**src/rtl/fb_port_arbiter_pkg.sv**
```systemverilog
// Shared frame-buffer geometry, arbiter state encoding and EPP register map.
// The RMW merge and range check live here so every user agrees on them.
package fb_port_arbiter_pkg;

    localparam int unsigned WIDTH     = 320;
    localparam int unsigned HEIGHT    = 200;
    localparam int unsigned FB_DEPTH  = WIDTH * HEIGHT / 8;
    localparam int unsigned FB_ADDR_W = 13;
    localparam int unsigned ADDR_W    = FB_ADDR_W;

    localparam logic [FB_ADDR_W-1:0] FB_DEPTH_A = FB_ADDR_W'(FB_DEPTH);

    typedef enum logic [2:0] {
        StIdle  = 3'd0,
        StRd    = 3'd1,
        StRmwRd = 3'd2,
        StRmwWr = 3'd3,
        StWrAck = 3'd4
    } arb_state_e;

    // EPP host register map
    localparam logic [2:0] EPP_REG_CTRL    = 3'd0;
    localparam logic [2:0] EPP_REG_ADDR_LO = 3'd1;
    localparam logic [2:0] EPP_REG_ADDR_HI = 3'd2;
    localparam logic [2:0] EPP_REG_DATA    = 3'd3;
    localparam logic [2:0] EPP_REG_STATUS  = 3'd4;

    function automatic logic addr_in_range(input logic [FB_ADDR_W-1:0] addr);
        return addr < FB_DEPTH_A;
    endfunction

    function automatic logic [7:0] rmw_merge(input logic [7:0] wdata,
                                             input logic [7:0] rdata,
                                             input logic [7:0] mask);
        return (wdata & mask) | (rdata & ~mask);
    endfunction

endpackage

```
**src/rtl/fb_port_arbiter_if.sv**
```systemverilog
// Requester-side bus of the frame-buffer arbiter: EPP host port and engine port.
// slave = arbiter view, master = requester view.
interface fb_port_arbiter_if;
    import fb_port_arbiter_pkg::*;

    logic              host_req;
    logic              host_we;
    logic [ADDR_W-1:0] host_addr;
    logic [7:0]        host_wdata;
    logic              host_ack;
    logic [7:0]        host_rdata;

    logic              eng_req;
    logic              eng_we;
    logic [ADDR_W-1:0] eng_addr;
    logic [7:0]        eng_wdata;
    logic [7:0]        eng_mask;
    logic              eng_ack;
    logic [7:0]        eng_rdata;

    modport slave (
        input  host_req, host_we, host_addr, host_wdata,
        input  eng_req, eng_we, eng_addr, eng_wdata, eng_mask,
        output host_ack, host_rdata, eng_ack, eng_rdata
    );

    modport master (
        output host_req, host_we, host_addr, host_wdata,
        output eng_req, eng_we, eng_addr, eng_wdata, eng_mask,
        input  host_ack, host_rdata, eng_ack, eng_rdata
    );

endinterface

```
**src/rtl/fb_port_arbiter.sv**
```systemverilog
// Round-robin arbiter sequencing host and engine accesses to the frame-buffer RAM,
// including masked read-modify-write for partial engine writes.
module fb_port_arbiter
    import fb_port_arbiter_pkg::*;
(
    input  logic              uclk,
    input  logic              rst,
    fb_port_arbiter_if.slave  bus,
    output logic [ADDR_W-1:0] ram_addr,
    output logic              ram_we,
    output logic [7:0]        ram_wdata,
    input  logic [7:0]        ram_rdata,
    output logic              busy
);

    arb_state_e        state_q, state_d;
    logic              phase_q, phase_d;
    logic              sel_eng_q, sel_eng_d;
    logic              oor_q, oor_d;
    logic              last_host_q, last_host_d;
    logic [7:0]        wdata_q, wdata_d;
    logic [7:0]        mask_q, mask_d;
    logic [ADDR_W-1:0] ram_addr_q, ram_addr_d;
    logic              ram_we_q, ram_we_d;
    logic [7:0]        ram_wdata_q, ram_wdata_d;
    logic              host_ack_q, host_ack_d;
    logic              eng_ack_q, eng_ack_d;
    logic [7:0]        host_rdata_q, host_rdata_d;
    logic [7:0]        eng_rdata_q, eng_rdata_d;

    logic              host_ok, eng_ok, pick_eng, g_we;
    logic [ADDR_W-1:0] g_addr;
    logic [7:0]        g_wdata, g_mask, rd_val;

    always_ff @(posedge uclk) begin
        if (rst) begin
            state_q      <= StIdle;
            phase_q      <= 1'b0;
            sel_eng_q    <= 1'b0;
            oor_q        <= 1'b0;
            last_host_q  <= 1'b0;
            wdata_q      <= 8'h00;
            mask_q       <= 8'h00;
            ram_addr_q   <= '0;
            ram_we_q     <= 1'b0;
            ram_wdata_q  <= 8'h00;
            host_ack_q   <= 1'b0;
            eng_ack_q    <= 1'b0;
            host_rdata_q <= 8'h00;
            eng_rdata_q  <= 8'h00;
        end else begin
            state_q      <= state_d;
            phase_q      <= phase_d;
            sel_eng_q    <= sel_eng_d;
            oor_q        <= oor_d;
            last_host_q  <= last_host_d;
            wdata_q      <= wdata_d;
            mask_q       <= mask_d;
            ram_addr_q   <= ram_addr_d;
            ram_we_q     <= ram_we_d;
            ram_wdata_q  <= ram_wdata_d;
            host_ack_q   <= host_ack_d;
            eng_ack_q    <= eng_ack_d;
            host_rdata_q <= host_rdata_d;
            eng_rdata_q  <= eng_rdata_d;
        end
    end

    always_comb begin
        state_d      = state_q;
        phase_d      = phase_q;
        sel_eng_d    = sel_eng_q;
        oor_d        = oor_q;
        last_host_d  = last_host_q;
        wdata_d      = wdata_q;
        mask_d       = mask_q;
        ram_addr_d   = ram_addr_q;
        ram_we_d     = 1'b0;
        ram_wdata_d  = ram_wdata_q;
        host_ack_d   = 1'b0;
        eng_ack_d    = 1'b0;
        host_rdata_d = host_rdata_q;
        eng_rdata_d  = eng_rdata_q;

        // A port showing ack this cycle is masked so a held req is not granted twice.
        host_ok  = bus.host_req & ~host_ack_q;
        eng_ok   = bus.eng_req & ~eng_ack_q;
        pick_eng = eng_ok & (~host_ok | last_host_q);
        g_we     = pick_eng ? bus.eng_we    : bus.host_we;
        g_addr   = pick_eng ? bus.eng_addr  : bus.host_addr;
        g_wdata  = pick_eng ? bus.eng_wdata : bus.host_wdata;
        g_mask   = pick_eng ? bus.eng_mask  : 8'hFF;
        rd_val   = oor_q ? 8'h00 : ram_rdata;

        unique case (state_q)
            StIdle: begin
                if (host_ok | eng_ok) begin
                    last_host_d = ~pick_eng;
                    sel_eng_d   = pick_eng;
                    oor_d       = ~addr_in_range(g_addr);
                    wdata_d     = g_wdata;
                    mask_d      = g_mask;
                    ram_addr_d  = g_addr;
                    phase_d     = 1'b0;
                    if (oor_d || !g_we) begin
                        state_d = StRd;
                    end else if (g_mask == 8'hFF) begin
                        ram_we_d    = 1'b1;
                        ram_wdata_d = g_wdata;
                        state_d     = StWrAck;
                    end else if (g_mask == 8'h00) begin
                        state_d = StWrAck;
                    end else begin
                        state_d = StRmwRd;
                    end
                end
            end
            StRd: begin
                // First cycle waits for the RAM read register, second returns data.
                if (!phase_q) begin
                    phase_d = 1'b1;
                end else begin
                    phase_d = 1'b0;
                    state_d = StIdle;
                    if (sel_eng_q) begin
                        eng_ack_d   = 1'b1;
                        eng_rdata_d = rd_val;
                    end else begin
                        host_ack_d   = 1'b1;
                        host_rdata_d = rd_val;
                    end
                end
            end
            StRmwRd: begin
                state_d = StRmwWr;
            end
            StRmwWr: begin
                ram_we_d    = 1'b1;
                ram_wdata_d = rmw_merge(wdata_q, ram_rdata, mask_q);
                state_d     = StWrAck;
            end
            StWrAck: begin
                state_d    = StIdle;
                host_ack_d = ~sel_eng_q;
                eng_ack_d  = sel_eng_q;
            end
            default: begin
                state_d = StIdle;
            end
        endcase
    end

    assign ram_addr       = ram_addr_q;
    assign ram_we         = ram_we_q;
    assign ram_wdata      = ram_wdata_q;
    assign busy           = (state_q != StIdle);
    assign bus.host_ack   = host_ack_q;
    assign bus.host_rdata = host_rdata_q;
    assign bus.eng_ack    = eng_ack_q;
    assign bus.eng_rdata  = eng_rdata_q;

endmodule

```
**src/flat_wrapper.sv**
```systemverilog
// flat-port wrapper written by rule: the top's interface ports become plain ports
module fb_port_arbiter_flat import fb_port_arbiter_pkg::*;
  (uclk, rst, ram_addr, ram_we, ram_wdata, ram_rdata, busy, bus_host_req, bus_host_we, bus_host_addr, bus_host_wdata, bus_eng_req, bus_eng_we, bus_eng_addr, bus_eng_wdata, bus_eng_mask, bus_host_ack, bus_host_rdata, bus_eng_ack, bus_eng_rdata);
  fb_port_arbiter_if bus_i ();
  input  logic uclk;
  input  logic rst;
  output logic [ADDR_W-1:0] ram_addr;
  output logic ram_we;
  output logic [7:0] ram_wdata;
  input  logic [7:0] ram_rdata;
  output logic busy;
  input wire logic [$bits(bus_i.host_req)-1:0] bus_host_req;
  input wire logic [$bits(bus_i.host_we)-1:0] bus_host_we;
  input wire logic [$bits(bus_i.host_addr)-1:0] bus_host_addr;
  input wire logic [$bits(bus_i.host_wdata)-1:0] bus_host_wdata;
  input wire logic [$bits(bus_i.eng_req)-1:0] bus_eng_req;
  input wire logic [$bits(bus_i.eng_we)-1:0] bus_eng_we;
  input wire logic [$bits(bus_i.eng_addr)-1:0] bus_eng_addr;
  input wire logic [$bits(bus_i.eng_wdata)-1:0] bus_eng_wdata;
  input wire logic [$bits(bus_i.eng_mask)-1:0] bus_eng_mask;
  output wire logic [$bits(bus_i.host_ack)-1:0] bus_host_ack;
  output wire logic [$bits(bus_i.host_rdata)-1:0] bus_host_rdata;
  output wire logic [$bits(bus_i.eng_ack)-1:0] bus_eng_ack;
  output wire logic [$bits(bus_i.eng_rdata)-1:0] bus_eng_rdata;
  assign bus_i.host_req = bus_host_req;
  assign bus_i.host_we = bus_host_we;
  assign bus_i.host_addr = bus_host_addr;
  assign bus_i.host_wdata = bus_host_wdata;
  assign bus_i.eng_req = bus_eng_req;
  assign bus_i.eng_we = bus_eng_we;
  assign bus_i.eng_addr = bus_eng_addr;
  assign bus_i.eng_wdata = bus_eng_wdata;
  assign bus_i.eng_mask = bus_eng_mask;
  assign bus_host_ack = bus_i.host_ack;
  assign bus_host_rdata = bus_i.host_rdata;
  assign bus_eng_ack = bus_i.eng_ack;
  assign bus_eng_rdata = bus_i.eng_rdata;
  fb_port_arbiter u_core (.uclk(uclk), .rst(rst), .bus(bus_i), .ram_addr(ram_addr), .ram_we(ram_we), .ram_wdata(ram_wdata), .ram_rdata(ram_rdata), .busy(busy));
endmodule
```
**config.mk**
```make
export PLATFORM = asap7
export DESIGN_NAME = fb_port_arbiter_flat
export DESIGN_NICKNAME = d
export VERILOG_FILES = /design/src/rtl/fb_port_arbiter_pkg.sv /design/src/rtl/fb_port_arbiter_if.sv /design/src/rtl/fb_port_arbiter.sv /design/src/flat_wrapper.sv
export SDC_FILE = /design/constraint.sdc
export NUM_CORES = 1
export LEC_CHECK = 0
export BUFFER_PORTS_ARGS = -buffer_cell BUFx3_ASAP7_75t_R
export CAP_MARGIN = 20
export CORE_ASPECT_RATIO = 0.6
export CORE_MARGIN = 3
export CORE_UTILIZATION = 48
export CORNER = BC
export CTS_CLUSTER_SIZE = 28
export DETAILED_ROUTE_END_ITERATION = 7
export HOLD_SLACK_MARGIN = 2.0
export PLACE_DENSITY = 0.74
export SLEW_MARGIN = 40
export SYNTH_ARGS = -nofsm -noshare
export SYNTH_HDL_FRONTEND = slang
export SYNTH_SLANG_ARGS = --single-unit
```
**constraint.sdc**
```tcl
# times in ps, capacitances in fF
create_clock -name uclk -period 180 [get_ports uclk]
set_input_delay 18 -clock uclk [delete_from_list [all_inputs] [get_ports uclk]]
set_output_delay 18 -clock uclk [all_outputs]
set_load 5 [all_outputs]
```
# Yosys cells after proc, flatten, opt, wreduce, memory -nomap -nowiden
# Cells that the tools add are included.
dict set report word_totals {
  ff_bits 63
  latchBits 0
  ramBits 0
  romBits 0
  in_bits 64
  n_memories 0
}
dict set report classes {
  add_sub_neg 0
  multipliers 0
  n_div 0
  magnitude_cmp 1
  n_eq_ne 9
  shifts 0
  mux 28
  n_bitwise 15
  n_reduce_logical 13
}
# operator n
set ops {}
lappend ops {{8-bit 2-to-1 mux} 6}
lappend ops {{8-bit bitwise AND} 2}
lappend ops {{8-bit one-hot mux with 2 select lines} 1}
lappend ops {{3-bit 2-to-1 mux} 5}
lappend ops {{13-bit less-than comparator, second input constant} 1}
lappend ops {{13-bit 2-to-1 mux} 1}
lappend ops {{3-bit one-hot mux with 4 select lines} 1}
lappend ops {{1-bit 2-to-1 mux} 10}
lappend ops {{8-bit equality test, second input constant} 1}
lappend ops {{8-bit zero test} 1}
lappend ops {{8-bit inverter} 1}
lappend ops {{8-bit OR} 1}
lappend ops {{1-bit one-hot mux with 2 select lines} 4}
lappend ops {{3-bit by 2-bit equality test with 1-bit output, second input constant} 2}
lappend ops {{2-bit by 1-bit != test with 1-bit output, second input constant} 3}
lappend ops {{1-bit inverter} 6}
lappend ops {{2-bit AND reduction} 3}
lappend ops {{3-bit AND reduction} 2}
lappend ops {{4-bit AND reduction} 1}
lappend ops {{2-bit nonzero test} 2}
lappend ops {{1-bit bitwise AND} 3}
lappend ops {{3-bit by 1-bit equality test with 1-bit output, second input constant} 1}
lappend ops {{3-bit equality test, second input constant} 1}
lappend ops {{3-bit zero test} 1}
lappend ops {{other kinds (5)} 6}

# Depth between registers and ports, before layout
# Gate-level depths: netlist of the first run.
dict set report logic_depth {
  ltp_word 12
  ltp_mapped 9
  depth_no_buf 6
}

# Worst setup path after synthesis of the first run
# No wires, ideal clock.
dict set report synth_path {
  path_kind {flip-flop to flip-flop}
  start {register u_core.host_ack_q, in the netlist u_core.bus.host_ack}
  end {register u_core.ram_wdata_q[5], in the netlist u_core.ram_wdata[5]}
  setup_ps 6.9
  t_arrival_ps 196.0
  path_slack_ps -23.0
  stages_incl_launch_ff 8
  path_buffers 1
  period_less_slack_ps 203.0
  path_cell_list {DFFHQNx1 -> AND3x1 -> OA211x2 -> OAI22x1 -> AO21x2 -> BUFx6f -> OA211x2 -> OA21x2}
}
dict set report synth_via {
  elab_chain_len 11
  word_cells_on_any_way 23
  classes_between {order compare (1); eq/ne (4); mux (8); bitwise (7); reduce/logical (3)}
}
# item line_no
set synth_lines {}
lappend synth_lines {{start, declared} fb_port_arbiter.sv:26} ;# logic host_ack_q, host_ack_d;
lappend synth_lines {{start signal, assigned} fb_port_arbiter.sv:62} ;# host_ack_q <= host_ack_d;
lappend synth_lines {{1-bit inverter (*)} fb_port_arbiter.sv:86} ;# host_ok = bus.host_req & ~host_ack_q;
lappend synth_lines {{1-bit bitwise AND (*)} fb_port_arbiter.sv:86}
lappend synth_lines {{1-bit inverter} fb_port_arbiter.sv:88} ;# pick_eng = eng_ok & (~host_ok | last_host_q);
lappend synth_lines {{1-bit OR} fb_port_arbiter.sv:88}
lappend synth_lines {{1-bit bitwise AND} fb_port_arbiter.sv:88}
lappend synth_lines {{13-bit 2-to-1 mux} fb_port_arbiter.sv:90} ;# g_addr = pick_eng ? bus.eng_addr : bus.host_addr;
lappend synth_lines {{13-bit less-than comparator} fb_port_arbiter_pkg.sv:29} ;# return addr < FB_DEPTH_A;
lappend synth_lines {{1-bit inverter} fb_port_arbiter.sv:100} ;# oor_d = ~addr_in_range(g_addr);
lappend synth_lines {{1-bit logical OR} fb_port_arbiter.sv:105} ;# if (oor_d || !g_we) begin
lappend synth_lines {{2-bit != test (no source line)} -}
lappend synth_lines {{4-bit AND reduction (no source line)} -}
lappend synth_lines {{end signal, assigned} fb_port_arbiter.sv:61} ;# ram_wdata_q <= ram_wdata_d;
lappend synth_lines {{end, declared} fb_port_arbiter.sv:25} ;# logic [7:0] ram_wdata_q, ram_wdata_d;
# Every way passes the cells marked *; elsewhere a longest branch is shown, timed or not. The select of a mux whose other input is x is not followed.
# A chain may end at the register's enable or synchronous reset.

# Final worst setup path of the first run
dict set report layout_path {
  start {register u_core.eng_ack_q, in the netlist u_core.bus.eng_ack}
  end {register u_core.ram_addr_q[2], in the netlist u_core.ram_addr[2]}
}
dict set report layout_via {
  elab_chain_len 4
  word_cells_on_any_way 6
  classes_between {mux (1); bitwise (4); reduce/logical (1)}
}
# item line_no
set layout_lines {}
lappend layout_lines {{start, declared} fb_port_arbiter.sv:27} ;# logic eng_ack_q, eng_ack_d;
lappend layout_lines {{start signal, assigned} fb_port_arbiter.sv:63} ;# eng_ack_q <= eng_ack_d;
lappend layout_lines {{1-bit inverter (*)} fb_port_arbiter.sv:87} ;# eng_ok = bus.eng_req & ~eng_ack_q;
lappend layout_lines {{1-bit bitwise AND (*)} fb_port_arbiter.sv:87}
lappend layout_lines {{1-bit bitwise AND or 1-bit OR (tied branches)} {fb_port_arbiter.sv:88, fb_port_arbiter.sv:97}}
lappend layout_lines {{13-bit 2-to-1 mux or 2-bit AND reduction (tied branches)} -}
lappend layout_lines {{end signal, assigned} fb_port_arbiter.sv:59} ;# ram_addr_q <= ram_addr_d;
lappend layout_lines {{end, declared} fb_port_arbiter.sv:23} ;# logic [ADDR_W-1:0] ram_addr_q, ram_addr_d;
# Every way passes the cells marked *; elsewhere a longest branch is shown, timed or not.

==> results of run 1 <==
-- final cells by class --
class	instances	area [µm²]
clock buffers	13	1.78
clock inverters	3	0.248
fillers	507	28.3
inverters	53	2.38
multi-input cells	248	25.1
flip-flops and latches	63	18.4
well taps	54	1.57
repair buffers	168	15.1
-- per-stage QoR --
step / setup TNS [ps] / worst slack [ps] / cells / util [%]
after global placement: -88.2 / -7.97 / 556 / 64.0
after global routing: -213 / -15.2 / 602 / 69.5
after floorplan: -71.9 / -18.9 / 388 / -
final: -142 / -12.4 / 602 / 69.5
after CTS: -114 / -8.77 / 593 / 68.1
after detailed placement: -147 / -11.6 / 556 / 64.0
-- power by group through the flow --
stage | clock network (µW) | logic (µW) | registers (µW)
2_1_floorplan | 0 | 1040 | 980
5_1_grt | 487 | 1550 | 1000
6_report | 466 | 1490 | 989
3_3_place_gp | 0 | 1360 | 1010
4_1_cts | 469 | 1420 | 986
3_5_place_dp | 0 | 1370 | 1010
-- flip-flops by register name (all words and copies together) (netlist names) --
| signal | flops |
|---|---|
| u_core.bus.eng_ack | 1 |
| u_core.bus.eng_rdata | 8 |
| u_core.bus.host_ack | 1 |
| u_core.bus.host_rdata | 8 |
| u_core.last_host_q | 1 |
| u_core.mask_q | 8 |
| u_core.oor_q | 1 |
| u_core.phase_q | 1 |
| u_core.ram_addr | 13 |
| u_core.ram_wdata | 8 |
| u_core.ram_we | 1 |
| u_core.sel_eng_q | 1 |
| u_core.state_q | 3 |
| u_core.wdata_q | 8 |
-- synthesized netlist by cell type --
cell type	n	area share (%)
NAND3x1	1	0.34
BUFx2	21	3.3
AOI211x1	2	0.74
INVx1	53	4.9
AO21x2	1	0.22
OA211x2	35	8.7
OR2x2	2	0.37
AOI21x1	6	1.5
AO21x1	42	7.8
AND2x2	11	2.0
OR4x1	4	0.87
DFFHQNx1	63	39
AO32x1	7	1.7
AO221x1	2	0.62
NAND2x2	1	0.31
NOR3x1	1	0.34
NOR2x1	16	3.0
AO22x1	8	2.2
OR3x1	10	1.9
OA21x2	14	3.0
NAND2x1	42	7.8
OAI22x1	1	0.31
AND4x1	4	0.87
BUFx6f	3	0.93
AND3x1	35	6.5
OAI21x1	3	0.74
-- layer usage --
layer | GRT usage [%] | up-vias | wire length, µm
M1 | - | 1648 | -
M2 | 13.4 | 2116 | 517
M3 | 10.8 | 278 | 555
M4 | 3.81 | 79 | 188
M5 | 4.01 | 0 | 134
M6 | 0 | 0 | 0
M7 | 0 | - | 0
-- worst max-delay path: cells and delay by family, from the launching register on --
| kind | cells | cell delay (ps) |
|---|---|---|
| compound gates | 3 | 72 |
| buf+inv | 1 | 22 |
| flops | 1 | 51 |
| simple gates | 2 | 38 |
-- what timing repair did --
| item | CTS | global route |
|---|---|---|
| hold buffers | 19 | 6 |
| setup endpoints to repair | 18 | 24 |
| setup buffers | 2 | 2 |
| gates cloned | 0 | 1 |
| pin swaps | 6 | 4 |
| hold endpoints to repair | 28 | 6 |
| resized for setup | 6 | 14 |
-- logic make-up (layout without fill, tap and decap cells) --
kind of cell           after synthesis  after routing
flip-flops                          63             63
buffers and inverters               77            237
AND/OR/NAND/NOR                    127            127
AO/OA/AOI/OAI                      121            121
-- how the worst max path moves through the flow --
stage                     slack, ps                   to                start  cells after the start
final                           -12   u_core.ram_addr[2]   u_core.bus.eng_ack                      6
after global routing            -15   u_core.ram_addr[2]   u_core.bus.eng_ack                      6
after CTS                        -9  u_core.ram_wdata[3]   u_core.bus.eng_ack                      6
after detailed placement        -12  u_core.ram_wdata[3]  u_core.bus.host_ack                      7
after global placement           -8  u_core.ram_wdata[5]  u_core.bus.host_ack                      7
after floorplan                 -19  u_core.ram_wdata[5]    u_core.state_q[1]                      9
==> impl_metrics.env, run 1 <==
export IMPL_outcome="finished, violations left"
export IMPL_violations="setup timing"
export IMPL_crit_type="reg2reg"
export IMPL_crit_path_end_kind="flop"
export IMPL_hold_ws_ps=3.28
export IMPL_cts_buffers=9
export IMPL_switchingPower_uw=1090
export IMPL_p_sw_share_pct=37.1
export IMPL_finalMaxSlewViolations=0
export IMPL_syn_inst=388
export IMPL_critical_path_max_stage_delay_ps=51
export IMPL_yosys_warnings=1
export IMPL_die_y_um=13.7
export IMPL_place_area_um2=59.5
export IMPL_cts_sinks=63
export IMPL_final_common_cell="BUFx3"
export IMPL_min_period_over_period_pct=107
export IMPL_ys_ff_latch=63
export IMPL_num_vias=4121
export IMPL_p_total_uw=2950
export IMPL_grt_pass1_vias=3904
export IMPL_portBuffers=104
export IMPL_ys_types=26
export IMPL_p_leak_uw=0.0433
export IMPL_coreArea_um2=92.9
export IMPL_ctsRootBufferMaster="BUFx4"
export IMPL_dr_pass1_iters=4
export IMPL_cp_required_ps=223
export IMPL_design_die_area_um2=257
export IMPL_seqPwrFrac_pct=33.6
export IMPL_hold_class="in2reg"
export IMPL_synth_comb_area_leader="compound AO/OA/AOI/OAI gates"
export IMPL_clock_skew_ps=2.57
export IMPL_ys_seq_area_share_pct=39.0
export IMPL_clk_pin_slew_ps=16
export IMPL_drive_gt1_share_pct=46.9
export IMPL_die_width_um=18.8
export IMPL_routabilityCongestion=0.552
export IMPL_clock_power_share_pct=15.8
export IMPL_yosys_area_share_simple_pct=24.3
export IMPL_whs_path_depth=4
export IMPL_grt_max_degree=19
export IMPL_synth_nets=452
export IMPL_fin_nets=607
export IMPL_synth_compound_area_share_pct=27.6
export IMPL_cts_tree="built"
export IMPL_crit_fanout=9
export IMPL_clockBufferDepth=2
export IMPL_cellPowerDensity_nw_per_um2=45600
export IMPL_routed_wl_um=1400
export IMPL_h_tree_depth=3
export IMPL_final_cell_area_um2=64.6
export IMPL_clk_latency_ps=47
export IMPL_cp_arrival_ps=236
export IMPL_drc=0
export IMPL_worst_slack_ps=-12.4
export IMPL_ir_worst_vdd_mv=11.9
export IMPL_dpl_hpwl_um=1100
export IMPL_postSynthAreaPerCell_um2=0.121
export IMPL_max_freq_mhz=5200
export IMPL_worst_pin_slew_ps=89.0
export IMPL_r2r_end="u_core.ram_addr[2]"
export IMPL_crit_chain="AO22x1 > BUFx3 > AND2x2 > AO32x1 > AO22x1 > AND2x2"
export IMPL_area_delta_synth_final_pct=37.2
export IMPL_max_cap_violations=0
export IMPL_grtUsageTotal_pct=6.46
export IMPL_reg2reg_slack_ps=-12
export IMPL_final_cell_mix="131 x BUFx3, 62 x DFFHQNx1, 51 x INVx1"
export IMPL_hp_start="bus_host_wdata[7]"
export IMPL_slowest_stage="DFFHQNx2"
export IMPL_grt_overflow_total=0
export IMPL_setup_viol=17
export IMPL_rsz0062_at_grt="true"
export IMPL_hold_path_end="u_core.ram_wdata[7]"
export IMPL_hold_violations=0
export IMPL_drt_iter0_markers=153
export IMPL_r2r_cells=6
export IMPL_num_antenna_cells=0
export IMPL_ios=105
export IMPL_synth_xor_area_share_pct=0
export IMPL_period_needed_ps=192
export IMPL_grt_pass1_wl_um=2040
export IMPL_worstSetupStartpointType="flop"
export IMPL_ant_nets=0
export IMPL_internal_power_uw=1850
export IMPL_viasPerCell=6.85
export IMPL_initial_core_util_pct=50.7
export IMPL_p_comb_share_pct=50.6
export IMPL_max_slew_margin_pct=72.2
export IMPL_drt_wirelength_per_cell_um=2.32
export IMPL_regToRegStartpoint="u_core.bus.eng_ack"
export IMPL_synthAdderAreaFrac_pct=0
export IMPL_syn_cell_area_um2=47.1
export IMPL_core_rowCount=27
Power figures use the tool's default switching activity.
==> inputs of run 2 (changes only) <==
- BUFFER_PORTS_ARGS: -buffer_cell BUFx3_ASAP7_75t_R -> unset
- CORE_UTILIZATION: 48 -> 50
- DONT_BUFFER_PORTS: unset -> 1
- PLACE_DENSITY: 0.74 -> 0.66
- RECOVER_POWER: unset -> 50
==> run 2 against run 1 <==
Effect of this change:
- the run still ends with setup timing unresolved
- worst setup slack better by 0.89 ps
- wire length grew 2.2%
- non-clock buffer count is 40 lower
- sequential share of layout area rose by 1.9 points
- worst hold slack gained 0.81 ps
- clock skew rose by 0.20 ps
- register-to-register slack hardly changed
- clock power up 15%
- via count is essentially flat
- die area decreased by 2.5%
- critical path depth increased by 1
- largest power group unchanged
==> impl_metrics.env, run 2 (synthesis gave the netlist of run 1 again) <==
export IMPL_die_width_um=18.5
export IMPL_setup_viol=19
export IMPL_drive_gt1_share_pct=42.7
export IMPL_routed_wl_um=1430
export IMPL_cp_arrival_ps=231
export IMPL_final_cell_mix="88 x BUFx2, 61 x DFFHQNx1, 51 x INVx1"
export IMPL_cts_tree="built"
export IMPL_die_y_um=13.5
export IMPL_clockBufferDepth=2
export IMPL_largest_register_ffs=13
export IMPL_grt_pass1_vias=3718
export IMPL_fillCellCount=466
export IMPL_grt_pass1_wl_um=2040
export IMPL_max_cap_violations=0
export IMPL_grt_max_degree=36
export IMPL_max_freq_mhz=5220
export IMPL_finalMaxSlewViolations=0
export IMPL_coreArea_um2=87.6
export IMPL_hold_class="in2reg"
export IMPL_area_delta_synth_final_pct=28.7
export IMPL_crit_path_end_kind="flop"
export IMPL_p_sw_share_pct=37.5
export IMPL_worstSetupStartpointType="flop"
export IMPL_ant_nets=0
export IMPL_max_slew_margin_pct=72.6
export IMPL_p_leak_uw=0.0391
export IMPL_final_common_cell="BUFx2"
export IMPL_clock_power_share_pct=18.7
export IMPL_crit_type="reg2reg"
export IMPL_clk_pin_slew_ps=17
export IMPL_ctsRootBufferMaster="BUFx4"
export IMPL_cp_required_ps=219
export IMPL_cellPowerDensity_nw_per_um2=47400
export IMPL_hold_violations=0
export IMPL_setup_tns_ps=-126
export IMPL_cts_sinks=63
export IMPL_routabilityCongestion=0.555
export IMPL_fin_nets=567
export IMPL_initial_core_util_pct=53.8
export IMPL_cts_buffers=9
export IMPL_seqPwrFrac_pct=34.4
export IMPL_viasPerCell=7.37
export IMPL_num_antenna_cells=0
export IMPL_min_period_over_period_pct=106
export IMPL_core_rowCount=26
export IMPL_h_tree_depth=3
export IMPL_portBuffers=0
export IMPL_drt_wirelength_per_cell_um=2.55
export IMPL_drt_iter0_markers=79
export IMPL_p_comb_share_pct=46.9
export IMPL_internal_power_uw=1790
export IMPL_drc=0
export IMPL_clk_latency_ps=47
export IMPL_grtUsageTotal_pct=6.63
export IMPL_reg2reg_slack_ps=-12
export IMPL_ir_worst_vdd_mv=11.7
export IMPL_dpl_hpwl_um=1040
export IMPL_pre_cts_slack_ps=-11.5
export IMPL_ios=105
export IMPL_period_needed_ps=192
export IMPL_clock_skew_ps=2.77
export IMPL_worst_pin_slew_ps=87.6
export IMPL_design_die_area_um2=250
export IMPL_rsz0062_at_grt="true"
export IMPL_violations="setup timing"
export IMPL_outcome="finished, violations left"
export IMPL_grt_overflow_total=0
export IMPL_crit_fanout=7
export IMPL_worst_slack_ps=-11.6
export IMPL_switchingPower_uw=1080
export IMPL_num_vias=4125
export IMPL_dr_pass1_iters=4
==> run 2: cell count changes in the layout (fill, tap and decap cells not counted), sizes merged <==
cell and delta:
BUF -41, CKINVDC +1
==> run 2: critical path: stages, from the launching register on <==
cell	delay, ps
DFFHQNx1	47
NAND3x1	25
AND4x1	26
OAI22x1	13
AO21x2	28
BUFx6f	19
NOR2x1	7
OA21x2	15
==> run 2: through the flow <==
stage / power (µW) / cell area (µm²) / cells / hold WS, ps / utilization [%]
6_report: 2870 / 60.6 / 560 / 4.10 / 69.2
3_5_place_dp: 2220 / 50.3 / 450 / 13.6 / 57.4
5_1_grt: 2960 / 60.6 / 560 / 2.14 / 69.2
2_1_floorplan: 2020 / 47.2 / 388 / 12.7 / -
3_3_place_gp: 2210 / 50.3 / 450 / 13.6 / 57.4
4_1_cts: 2830 / 59.4 / 548 / 2.00 / 67.9
==> run 2: cell type report <==
type | count | area (µm²) | area share [%]
Multi-Input combinational cell | 248 | 25.1 | 41.4
Sequential cell | 63 | 18.4 | 30.4
Timing Repair Buffer | 128 | 10.6 | 17.5
Inverter | 53 | 2.38 | 3.92
Clock buffer | 12 | 2.03 | 3.35
Tap cell | 52 | 1.52 | 2.50
Clock inverter | 4 | 0.539 | 0.890
==> run 2: power groups by stage <==
| stage | Combinational, µW | Clock, µW | Sequential [µW] |
|---|---|---|---|
| after floorplan | 1040 | 0 | 980 |
| after global placement | 1210 | 0 | 1000 |
| after CTS | 1310 | 540 | 985 |
| final | 1350 | 537 | 989 |
| after detailed placement | 1210 | 0 | 1000 |
| after global routing | 1400 | 556 | 998 |
==> run 2: path summary, 6_finish.rpt <==
check,from,to,depth (start not counted)
setup / recovery,u_core.last_host_q,u_core.ram_wdata[1],7
hold / removal,bus_eng_mask[3],u_core.state_q[2],4
setup reg to reg,u_core.last_host_q,u_core.ram_wdata[1],7
hold reg to reg,u_core.ram_wdata[2],u_core.ram_wdata[2],1
==> run 2: what timing repair did <==
action / in CTS / in global routing
setup buffers: 4 / 2
cloned: 0 / 1
gates resized for setup: 12 / 8
hold buffers: 78 / 9
endpoints found under the hold margin: 49 / 9
endpoints found under the setup margin: 22 / 36
pin swaps: 5 / 7
==> run 2: layer usage <==
metal  vias up  track usage [%]  wire [µm]
M1        1568                -          -
M2        2117             13.7        502
M3         356             10.0        520
M4          82             4.53        238
M5           2             4.80        164
M6           0                0          0
M7           -                0          0
